<file path="src/rtl/cmd_loader.sv">
// Byte-stream command loader: parses A5-framed word streams into command memory
// and holds the core until a frame is loaded with a good checksum.
module cmd_loader (
    input  logic        clk,
    input  logic        reset,
    input  logic [7:0]  rx_data,
    input  logic        rx_valid,
    output logic        rx_ready,
    output logic        mem_we,
    output logic [11:0] mem_addr,
    output logic [31:0] mem_wdata,
    output logic        core_hold,
    output logic        done,
    output logic        err,
    output logic [12:0] words_loaded
);

    typedef enum logic [2:0] {
        S_IDLE,
        S_LEN_LO,
        S_LEN_HI,
        S_DATA,
        S_CSUM,
        S_DONE,
        S_ERR
    } state_t;

    state_t      state_q, state_d;
    logic [7:0]  lo_q, lo_d;
    logic [12:0] len_q, len_d;
    logic [1:0]  byte_cnt_q, byte_cnt_d;
    logic [23:0] word_q, word_d;
    logic [7:0]  xor_q, xor_d;
    logic [12:0] words_q, words_d;
    logic        mem_we_q, mem_we_d;
    logic [11:0] mem_addr_q, mem_addr_d;
    logic [31:0] mem_wdata_q, mem_wdata_d;
    logic [15:0] len_n;

    assign len_n = {rx_data, lo_q};

    always_comb begin
        state_d     = state_q;
        lo_d        = lo_q;
        len_d       = len_q;
        byte_cnt_d  = byte_cnt_q;
        word_d      = word_q;
        xor_d       = xor_q;
        words_d     = words_q;
        mem_we_d    = 1'b0;
        mem_addr_d  = mem_addr_q;
        mem_wdata_d = mem_wdata_q;
        if (rx_valid) begin
            unique case (state_q)
                S_IDLE, S_DONE, S_ERR: begin
                    if (rx_data == 8'hA5) begin
                        state_d    = S_LEN_LO;
                        words_d    = 13'd0;
                        xor_d      = 8'h00;
                        byte_cnt_d = 2'd0;
                    end
                end
                S_LEN_LO: begin
                    lo_d    = rx_data;
                    state_d = S_LEN_HI;
                end
                S_LEN_HI: begin
                    len_d = len_n[12:0];
                    if (len_n == 16'd0 || len_n > 16'd4096)
                        state_d = S_ERR;
                    else
                        state_d = S_DATA;
                end
                S_DATA: begin
                    xor_d      = xor_q ^ rx_data;
                    byte_cnt_d = byte_cnt_q + 2'd1;
                    unique case (byte_cnt_q)
                        2'd0: word_d[7:0]   = rx_data;
                        2'd1: word_d[15:8]  = rx_data;
                        2'd2: word_d[23:16] = rx_data;
                        2'd3: begin
                            mem_we_d    = 1'b1;
                            mem_addr_d  = words_q[11:0];
                            mem_wdata_d = {rx_data, word_q};
                            words_d     = words_q + 13'd1;
                            if (words_q == len_q - 13'd1)
                                state_d = S_CSUM;
                        end
                    endcase
                end
                S_CSUM: begin
                    state_d = (rx_data == xor_q) ? S_DONE : S_ERR;
                end
                default: state_d = S_IDLE;
            endcase
        end
    end

    // Reset wins over a byte accepted in the same cycle.
    always_ff @(posedge clk) begin
        if (reset) begin
            state_q     <= S_IDLE;
            lo_q        <= 8'h00;
            len_q       <= 13'd0;
            byte_cnt_q  <= 2'd0;
            word_q      <= 24'h0;
            xor_q       <= 8'h00;
            words_q     <= 13'd0;
            mem_we_q    <= 1'b0;
            mem_addr_q  <= 12'd0;
            mem_wdata_q <= 32'h0;
        end else begin
            state_q     <= state_d;
            lo_q        <= lo_d;
            len_q       <= len_d;
            byte_cnt_q  <= byte_cnt_d;
            word_q      <= word_d;
            xor_q       <= xor_d;
            words_q     <= words_d;
            mem_we_q    <= mem_we_d;
            mem_addr_q  <= mem_addr_d;
            mem_wdata_q <= mem_wdata_d;
        end
    end

    assign rx_ready     = 1'b1;
    assign mem_we       = mem_we_q;
    assign mem_addr     = mem_addr_q;
    assign mem_wdata    = mem_wdata_q;
    assign words_loaded = words_q;
    assign core_hold    = (state_q != S_DONE);
    assign done         = (state_q == S_DONE);
    assign err          = (state_q == S_ERR);

endmodule

</file>
<file path="config.mk">
export PLATFORM = asap7
export DESIGN_NAME = cmd_loader
export DESIGN_NICKNAME = d
export VERILOG_FILES = /design/src/rtl/cmd_loader.sv
export SDC_FILE = /design/constraint.sdc
export NUM_CORES = 1
export LEC_CHECK = 0
export BUFFER_PORTS_ARGS = -buffer_cell BUFx2_ASAP7_75t_R
export CORE_MARGIN = 1
export CORE_UTILIZATION = 59
export CORNER = BC
export DETAILED_ROUTE_END_ITERATION = 8
export PLACE_DENSITY = 0.86
export SETUP_SLACK_MARGIN = 50.0
export SYNTH_ARGS = -nofsm -noshare
export SYNTH_HDL_FRONTEND = slang
export SYNTH_SLANG_ARGS = --single-unit
</file>
<file path="constraint.sdc">
# times in ps, capacitances in fF
create_clock -name clk -period 300 [get_ports clk]
set_clock_uncertainty 15 [all_clocks]
set_input_delay 0 -clock clk [delete_from_list [all_inputs] [get_ports clk]]
set_output_delay 0 -clock clk [all_outputs]
set_load 2 [all_outputs]
</file>
==> flow_summary.json, run 1 <==
{
  "status": "finished clean",
  "period_needed_ps": 249,
  "dr.pass1.iters": 4,
  "cts_buffers": 17,
  "grt_overflow_total": 0,
  "cts_max_path_buffers": 2,
  "portBuffers": 71,
  "m4_usage_pct": 3.11,
  "worst-path-max-fanout": 5,
  "yosys_warnings": 1,
  "critPathRequiredTime_ps": 332,
  "power_frac_clock_pct": 36.5,
  "htree_levels": 4,
  "syn_nets": 645,
  "dpl.hpwl_um": 1060,
  "grt.busiest_layer": "M2",
  "grt_pass1_wl_um": 2640,
  "cts_sinks": 116,
  "p_per_area_nw_per_um2": 19500,
  "layout_setup_ws_ps": 50.8,
  "dpl_cell_area_um2": 86.8,
  "finalSetupTns_ps": 0,
  "dieArea_um2": 190,
  "synthDistinctLibCells": 35,
  "core_area_um2": 136,
  "slew_headroom_pct": 67.2,
  "hold_viol_final": 0,
  "grt_pass1_vias": 5503,
  "wl_m4_um": 186,
  "synth_cells": 634,
  "preCtsSetupSlack_ps": 36.3,
  "hold-worst-slack_ps": 2.26,
  "timing.final.crit_share_pct": 83.1,
  "vias_per_cell": 7.24,
  "drv_cap": 0,
  "ant_nets": 0,
  "die_width_um": 13.8,
  "fin_area_um2": 97.7,
  "worstSkewPairLatency_ps": 62,
  "crit_arrival_ps": 281,
  "p_seq_share_pct": 35.8,
  "grtUsagem2_pct": 23.1,
  "grt_max_degree": 53,
  "final_common_cell": "BUFx2",
  "grt_use_total_pct": 10.7,
  "crit_path_end_kind": "flip-flop",
  "synthFlopType": "DFFHQNx1",
  "drc_errors": 0,
  "wl_um": 1670,
  "drive_gt1_share_pct": 48.5,
  "worst-setup-path-type": "flip-flop to flip-flop",
  "p_sw_uw": 537,
  "clk_pin_slew_ps": 11,
  "ir_drop_mv": 7.91,
  "tightest_slew_ps": 105,
  "wl_per_cell_um": 1.97,
  "synth.cell_area_um2": 81.9,
  "mostFrequentLayoutCells": "BUFx2, NAND2x1, DFFHQNx1, OA211x2, INVx1",
  "diodes": 0,
  "num_rows": 43,
  "m3_length_um": 840,
  "die_h_um": 13.8,
  "wl_m2_um": 578,
  "slew_viol_final": 0,
  "p_leak_nw": 71.0,
  "dr.first_iter.drc_count": 146,
  "ys_ff_latch": 116,
  "hp-class": "input pin to flip-flop",
  "r2r_slack_ps": 51,
  "vias": 6144,
  "rsz0062_at_grt": "true",
  "start_util_pct": 60.2,
  "cts_root_buf": "BUFx4",
  "setup_violations": 0,
  "start_kind": "flip-flop",
  "avgSynthCellArea_um2": 0.129,
  "gp_congestion": 0.564,
  "use_m3_pct": 21.8,
  "async_flop_share_pct": 0,
  "combPwrFrac_pct": 27.7,
  "seq_area_frac_synth_pct": 41.3,
  "p_sw_share_pct": 28.1,
  "p_int_mw": 1.37,
  "nNetsFinal": 761,
  "syn_to_final_growth_pct": 19.2,
  "pin_count": 73,
  "tritoncts": "built",
  "timing.fmax_mhz": 4010
}
power by group through the flow:
stage	sequential, mW	clock [mW]	combinational [mW]
2_1_floorplan	0.689	0	0.448
3_3_place_gp	0.702	0	0.464
3_5_place_dp	0.703	0	0.473
4_1_cts	0.684	0.696	0.503
5_1_grt	0.685	0.716	0.546
6_report	0.684	0.696	0.529
final timing paths:
kind | startpoint | end | depth (start not counted)
hold reg to reg | byte_cnt_q[1]$_SDFFE_PP0P_ | byte_cnt_q[1]$_SDFFE_PP0P_ | 1
setup reg to reg | len_q[0]$_SDFFE_PP0P_ | state_q[2]$_SDFFE_PP0P_ | 7
setup / recovery | len_q[0]$_SDFFE_PP0P_ | state_q[2]$_SDFFE_PP0P_ | 7
hold / removal | rx_valid | byte_cnt_q[0]$_SDFFE_PP0P_ | 5
cell usage after synthesis (2+ instances only):
library cell  count  area [um^2]
NAND2x1         106         9.27
BUFx2            48         3.50
OR3x4             3        0.394
DFFHQNx1        116         33.8
OR3x2             2        0.204
INVx1            81         3.54
AOI221x1          2        0.408
AND2x2            3        0.262
OR2x2             9        0.787
AO21x1           15         1.31
XNOR2x2           8         1.28
OR4x2             5        0.583
AOI21x1          14         1.63
NOR2x1           13         1.14
OAI21x1           3        0.350
AND4x1           12         1.22
AOI22x1           2        0.292
OR3x1            16         1.40
OA211x2         100         11.7
NAND3x1           3        0.481
AND3x1           19         1.66
AND5x1            2        0.233
BUFx3             4        0.350
OR4x1             5        0.510
XOR2x2           15         2.41
OA21x2           19         1.94
critical path, cell delays in order, from the launching register on:
cell	delay [ps]
DFFHQNx2	48
AND5x2	34
XNOR2x2	26
OR3x1	19
OR5x1	31
OR4x1	30
AND2x2	19
AOI221x1	12
cell families (layout without fill, tap and decap cells):
family,count (synthesis),count (layout),synth area share (%)
and+or+nand+nor,199,199,22.3
xor gates and xnor gates,23,23,4.50
AOI/OAI and AO/OA,160,160,22.5
DFF,116,116,41.3
buffers and inverters,135,264,9.35
other,1,1,0.0534
per-stage QoR:
step	utilization [%]	power, mW	std cells
after global routing	71.8	1.95	849
final	71.8	1.91	849
after floorplan	-	1.14	634
after global placement	63.8	1.17	749
after CTS	71.0	1.88	839
after detailed placement	63.8	1.18	749
per-layer routing:
| metal | part of all wire (%) | vias to the layer above |
|---|---|---|
| M5 | 3.9 | 0 |
| M6 | 0 | 0 |
| M2 | 35 | 3218 |
| M4 | 11 | 93 |
| M3 | 50 | 455 |
| M1 | - | 2378 |
| M7 | 0 | - |
flip-flops by register name, indices dropped and copies added, names as in the netlist:
signal,flops
len_q,13
mem_wdata,32
mem_addr,12
word_q,24
state_q,3
words_loaded,13
mem_we,1
lo_q,8
byte_cnt_q,2
xor_q,8
area by class of cell:
cell class | instances | area [um^2]
Tie cell | 1 | 0.0437
Tap cell | 86 | 2.51
Clock inverter | 5 | 0.423
Clock buffer | 27 | 4.83
Timing Repair Buffer | 151 | 11.6
Sequential cell | 116 | 34.0
Multi-Input combinational cell | 382 | 40.7
Inverter | 81 | 3.56
Fill cell | 646 | 38.4
what timing repair did:
item	CTS	global route
setup endpoints to repair	17	32
gates resized for setup	9	6
setup buffers	11	10
pin swaps	1	5
hold endpoints to repair	79	0
hold buffers	47	0
Power figures use the tool's default switching activity.
==> run 2: changes to the inputs <==
--- a/config.mk
+++ b/config.mk
@@ -5,6 +5,7 @@
 export SDC_FILE = /design/constraint.sdc
 export NUM_CORES = 1
 export LEC_CHECK = 0
+export ABC_AREA = 1
 export BUFFER_PORTS_ARGS = -buffer_cell BUFx2_ASAP7_75t_R
 export CORE_MARGIN = 1
 export CORE_UTILIZATION = 59
==> constraint.sdc (replaced) <==
# times in ps, capacitances in fF
create_clock -name clk -period 233 [get_ports clk]
set_clock_uncertainty 15 [all_clocks]
set_input_delay 0 -clock clk [delete_from_list [all_inputs] [get_ports clk]]
set_output_delay 0 -clock clk [all_outputs]
set_load 2 [all_outputs]
==> run 2 against run 1 <==
The run now ends with setup timing unresolved. Core utilization rose by 7.9 points. Cell count rose by 11%. Worst setup slack got worse by 63 ps. Sequential power rose by 28%. Clock power rose by 45%. Sequential share of layout area fell by 3.9 points. Combinational power rose by 110%. Sequential cell count did not move.
==> flow_summary.json, run 2 <==
{
  "dieArea_um2": 193,
  "rsz0062_at_grt": "true",
  "final_common_cell": "BUFx2",
  "tightest_slew_ps": 89.2,
  "synth_compound_area_share_pct": 24.2,
  "die_h_um": 13.9,
  "violations": "setup timing",
  "p_leak_nw": 86.3,
  "nNetsFinal": 857,
  "hp-class": "input pin to flip-flop",
  "ant_nets": 0,
  "yosys_warnings": 1,
  "cpMaxStageDelayCell": "DFFHQNx2",
  "crit_cells": 10,
  "wl_m4_um": 319,
  "start_kind": "flip-flop",
  "core_area_um2": 137,
  "wl_um": 2180,
  "grt_max_degree": 62,
  "synth_simple_gate_area_share_pct": 19.9,
  "timing.fmax_mhz": 4090,
  "hp-start": "rx_data[4]",
  "hold_viol_final": 0,
  "synth-xor-area-share_pct": 4.67,
  "worst-setup-path-type": "flip-flop to flip-flop",
  "synth.cell_area_um2": 83.3,
  "largest_reg_flops": 32,
  "die_width_um": 13.9,
  "clk_pin_slew_ps": 10,
  "fin_area_um2": 109,
  "grt_pass1_vias": 6105,
  "cts_sinks": 116,
  "dpl_cell_area_um2": 91.6,
  "slew_viol_final": 0,
  "netlist.area_leader.share_pct": 40.6,
  "wl_per_cell_um": 2.31,
  "cts_max_path_buffers": 2,
  "seq_area_frac_synth_pct": 40.6,
  "vias": 6852,
  "cts_buffers": 17,
  "startpoint": "state_q[1]$_SDFFE_PP0P_",
  "synth_top_area_cell": "DFFHQNx1",
  "avgSynthCellArea_um2": 0.124,
  "highest_layer": "M5",
  "htree_levels": 4,
  "grt_use_total_pct": 12.3,
  "path_buf_inv": 3,
  "timing.final.crit_share_pct": 105,
  "netlist_top_cells_count": "INVx1, DFFHQNx1, OA21x2",
  "drv_cap": 0,
  "portBuffers": 71,
  "grt_overflow_total": 0,
  "ir_drop_mv": 13.9,
  "grt_pass1_wl_um": 3000,
  "drive_gt1_share_pct": 55.8,
  "worst-path-max-fanout": 6,
  "syn_nets": 681,
  "cp_slowest_stage_delay_ps": 53,
  "drc_errors": 0,
  "cts_root_buf": "BUFx4",
  "dr.pass1.iters": 6,
  "synth_area_leaders": "DFFHQNx1, OA21x2, NAND2x1, INVx1, OA211x2",
  "worstRegToRegCells": 10,
  "start_util_pct": 60.7,
  "tritoncts": "built",
  "hold-worst-slack_ps": 1.56,
  "synth_comb_area_leader": "compound AO/OA/AOI/OAI gates",
  "synthAdderAreaFrac_pct": 0,
  "async_flop_share_pct": 0,
  "synth_cells": 670,
  "syn_to_final_growth_pct": 31.3,
  "mostFrequentLayoutCells": "BUFx2, INVx1, DFFHQNx1, OA21x2, BUFx3",
  "synthDistinctLibCells": 33,
  "path_cells": "INVx3 > OR3x1 > NAND2x1 > AOI21x1 > NAND2x1 > NOR2x2 > BUFx3 > INVx3 > AO21x1 > AND3x1",
  "gp_congestion": 0.624,
  "synthFlopType": "DFFHQNx1",
  "period_needed_ps": 245,
  "layout_setup_ws_ps": -11.8,
  "crit_arrival_ps": 285,
  "setup_violations": 12,
  "dpl.hpwl_um": 1130,
  "ys_ff_latch": 116,
  "m3_length_um": 1090,
  "worstSkewPairLatency_ps": 65,
  "slew_headroom_pct": 72.1,
  "dr.first_iter.drc_count": 200,
  "wl_m2_um": 702,
  "diodes": 0,
  "status": "finished with violations",
  "rr_startpoint": "state_q[1]$_SDFFE_PP0P_",
  "synth.most_common_cell": "INVx1",
  "num_rows": 43,
  "critPathRequiredTime_ps": 273,
  "p_per_area_nw_per_um2": 27200,
  "min_path_cells": 6,
  "crit_path_end_kind": "flip-flop",
  "crit_family": "simple AND/OR/NAND/NOR gates",
  "pin_count": 73,
  "vias_per_cell": 7.25
}
-- run 2: cell types whose count changed in the layout (fill, tap and decap cells not counted), sizes merged, moves of 9 or more --
cell   change
OR3       -18
NAND2     -29
BUF       +42
NOR2      +25
AND2      +19
AND4       -9
INV       +43
OA21      +82
OA211     -54
-- run 2: final timing paths --
kind	slack (ps)	endpoint
worst max-delay path	-12	words_loaded[9]$_SDFFE_PP0P_
worst min-delay path	2	mem_wdata[28]$_SDFFE_PP0P_
worst max register to register	-12	words_loaded[9]$_SDFFE_PP0P_
worst min register to register	29	mem_wdata[6]$_SDFFE_PP0P_
-- run 2: cell type report --
type	instances	area [um^2]
tie cells	1	0.0437
inverters	126	5.74
repair buffers	191	17.3
flip-flops and latches	116	33.9
clock buffers	29	5.66
clock inverters	3	0.248
well taps	86	2.51
fillers	494	28.0
multi-input cells	393	44.0
-- run 2: metrics by stage --
step           setup WS [ps]  power, mW  setup TNS, ps  util (%)  cells
5_1_grt                -13.2       3.03          -68.4      79.6    945
2_1_floorplan         -0.872       1.63          -1.20         -    670
3_5_place_dp           -1.86       1.72          -1.86      66.8    821
3_3_place_gp            4.18       1.70              0      66.8    821
4_1_cts                 1.62       2.83              0      77.3    935
6_report               -11.8       2.98          -42.7      79.6    945
-- run 2: kinds of logic (layout without fill, tap and decap cells) --
family          count (synthesis)  after routing
compound gates                190            191
simple gates                  174            178
buf+inv                       165            349
flops                         116            116
xor+xnor                       24             24
other cells                     1              1
-- run 2: routing by layer --
metal	track usage, %	vias up
M1	-	2491
M2	26.6	3575
M3	25.2	695
M4	4.16	91
M5	4.07	0
M6	0	0
M7	0	-
-- run 2: repair_timing --
action	CTS	global route
gates cloned	15	0
pin swaps	61	19
hold endpoints to repair	80	0
hold buffers	47	0
gates resized for setup	47	43
setup buffers	20	10
setup endpoints to repair	111	112
-- run 2: worst register-to-register path, stage delays in order, from the launching register on --
cell      delay (ps)
DFFHQNx2          53
INVx3             12
OR3x1             24
NAND2x1           14
AOI21x1           20
NAND2x1           23
NOR2x2            20
BUFx3             19
INVx3              8
AO21x1            13
AND3x1            17
-- run 2: power by group --
group	leakage, nW	internal, mW	switching (mW)	total, mW
sequential	19.2	0.830	0.0486	0.878
clock	5.52	0.679	0.329	1.01
combinational	61.5	0.528	0.561	1.09
==> run 3: changes to the inputs <==
--- a/config.mk
+++ b/config.mk
@@ -5,12 +5,12 @@
 export SDC_FILE = /design/constraint.sdc
 export NUM_CORES = 1
 export LEC_CHECK = 0
-export ABC_AREA = 1
 export BUFFER_PORTS_ARGS = -buffer_cell BUFx2_ASAP7_75t_R
 export CORE_MARGIN = 1
 export CORE_UTILIZATION = 59
 export CORNER = BC
 export DETAILED_ROUTE_END_ITERATION = 8
+export HOLD_SLACK_MARGIN = 8.0
 export PLACE_DENSITY = 0.86
 export SETUP_SLACK_MARGIN = 50.0
 export SYNTH_ARGS = -nofsm -noshare
==> run 3 against run 2 <==
Largest power group is now the clock network. Non-clock buffer count grew 25. Worst setup slack worse by 12 ps. Sequential cell count unchanged. Power down 5.3%. Die area shrank 1.4%. Hold slack improved by 10 ps. Sequential power down 0.8%. The flow still finishes with violations (setup timing). First-iteration DRC count shrank 4.5%.
==> flow_summary.json, run 3 (synthesis gave the netlist of run 1 again) <==
{
  "status": "finished with violations",
  "violations": "setup timing",
  "critPathRequiredTime_ps": 265,
  "diodes": 0,
  "crit_path_end_kind": "flip-flop",
  "startpoint": "len_q[3]$_SDFFE_PP0P_",
  "dpl.hpwl_um": 1140,
  "path_buf_inv": 1,
  "drc_errors": 0,
  "dr.pass1.iters": 4,
  "cts_sinks": 116,
  "rsz0062_at_grt": "true",
  "start_util_pct": 60.2,
  "wl_m2_um": 721,
  "grt_max_degree": 74,
  "vias": 7233,
  "worst-setup-path-type": "flip-flop to flip-flop",
  "grt_use_total_pct": 14.0,
  "nNetsFinal": 832,
  "slew_viol_final": 0,
  "dr.first_iter.drc_count": 191,
  "cts_buffers": 17,
  "drv_cap": 0,
  "num_rows": 43,
  "tightest_slew_ps": 125,
  "wl_per_cell_um": 2.65,
  "hold_viol_final": 0,
  "cts_root_buf": "BUFx4",
  "tritoncts": "built",
  "grt_pass1_wl_um": 3380,
  "ant_nets": 0,
  "setup_violations": 21,
  "die_width_um": 13.8,
  "grt_pass1_vias": 6428,
  "hp-start": "rx_data[5]",
  "worstRegToRegCells": 8,
  "slew_headroom_pct": 61.1,
  "crit_cells": 8,
  "multiInputGateArea_um2": 44.5,
  "largest_reg_flops": 32,
  "gp_congestion": 0.543,
  "timing.fmax_mhz": 3900,
  "grt_overflow_total": 0,
  "ff_latch_area_um2": 33.9,
  "wl_um": 2440,
  "layout_setup_ws_ps": -23.4,
  "p_leak_nw": 88.2,
  "vias_per_cell": 7.86,
  "syn_to_final_growth_pct": 34.6,
  "min_path_cells": 6,
  "hold-worst-slack_ps": 11.9,
  "preCtsSetupSlack_ps": -16.5,
  "worst-path-max-fanout": 4,
  "worstSkewPairLatency_ps": 63,
  "pin_count": 73,
  "htree_levels": 4,
  "dieArea_um2": 190,
  "drive_gt1_share_pct": 57.8,
  "start_kind": "flip-flop",
  "final_common_cell": "BUFx2",
  "period_needed_ps": 256,
  "mostFrequentLayoutCells": "BUFx2, DFFHQNx1, OA211x2, INVx1, NAND2x1",
  "path_cells": "AND5x2 > BUFx3 > AND3x1 > OA21x2 > OR5x1 > OR4x1 > AND2x2 > AOI221x1",
  "clk_pin_slew_ps": 11,
  "p_per_area_nw_per_um2": 25500,
  "portBuffers": 71,
  "m3_length_um": 1230,
  "wl_m4_um": 358,
  "crit_arrival_ps": 289,
  "hp-class": "input pin to flip-flop",
  "die_h_um": 13.8,
  "cts_max_path_buffers": 2,
  "crit_family": "simple AND/OR/NAND/NOR gates",
  "rr_startpoint": "len_q[3]$_SDFFE_PP0P_",
  "n_fill_cell": 473,
  "cpMaxStageDelayCell": "DFFHQNx2",
  "timing.final.crit_share_pct": 110,
  "ir_drop_mv": 11.1,
  "core_area_um2": 136,
  "r2r_slack_ps": -23,
  "cp_slowest_stage_delay_ps": 47
}
[run 3: worst paths after layout]
| path | endpoint |
|---|---|
| hold / removal | word_q[13]$_SDFFE_PP0P_ |
| setup reg to reg | state_q[2]$_SDFFE_PP0P_ |
| hold reg to reg | mem_addr[3]$_SDFFE_PP0P_ |
| setup / recovery | state_q[2]$_SDFFE_PP0P_ |
[run 3: per-layer routing]
layer  vias up  track usage (%)  part of all wire (%)
M2        3736             29.6                    30
M6           0                0                     0
M3         804             29.4                    50
M5           0             5.12                   5.4
M7           -                0                     0
M4         161             4.16                    15
M1        2532                -                     -
[run 3: through the flow]
stage	instances	cell area, um^2	setup TNS, ps	util [%]	power [mW]
finish	920	110	-145	81.0	2.82
global route	920	110	-216	81.0	2.85
CTS	913	109	-36.1	79.8	2.73
detailed placement	800	92.4	-41.7	67.9	1.62
global placement	800	92.4	-32.0	67.9	1.60
floorplan	634	85.0	-58.8	-	1.51
[run 3: report_power, final]
part / internal (mW) / switching, mW
clock network: 0.670 / 0.332
logic: 0.515 / 0.429
registers: 0.827 / 0.0437
total: 2.01 / 0.805
[run 3: worst register-to-register path: stages (launching register included)]
cell and delay, ps:
DFFHQNx2 47, AND5x2 28, BUFx3 15, AND3x1 17, OA21x2 19, OR5x1 35, OR4x1 34, AND2x2 22
AOI221x1 12
[run 3: layout make-up]
| cell class | instances | share of cell area (%) |
|---|---|---|
| multi-input cells | 388 | 40.3 |
| flip-flops and latches | 116 | 30.8 |
| repair buffers | 216 | 17.9 |
| clock buffers | 29 | 5.10 |
| inverters | 81 | 3.33 |
| well taps | 86 | 2.27 |
| clock inverters | 3 | 0.225 |
| tie cells | 1 | 0.0397 |
[run 3: repair_timing]
action                                 CTS  global route
setup buffers                           18             6
pin swaps                               48            25
hold buffers                            48             0
setup endpoints to repair              119           120
endpoints found under the hold margin  116             0
resized for setup                       87            24
cloned                                  15             1
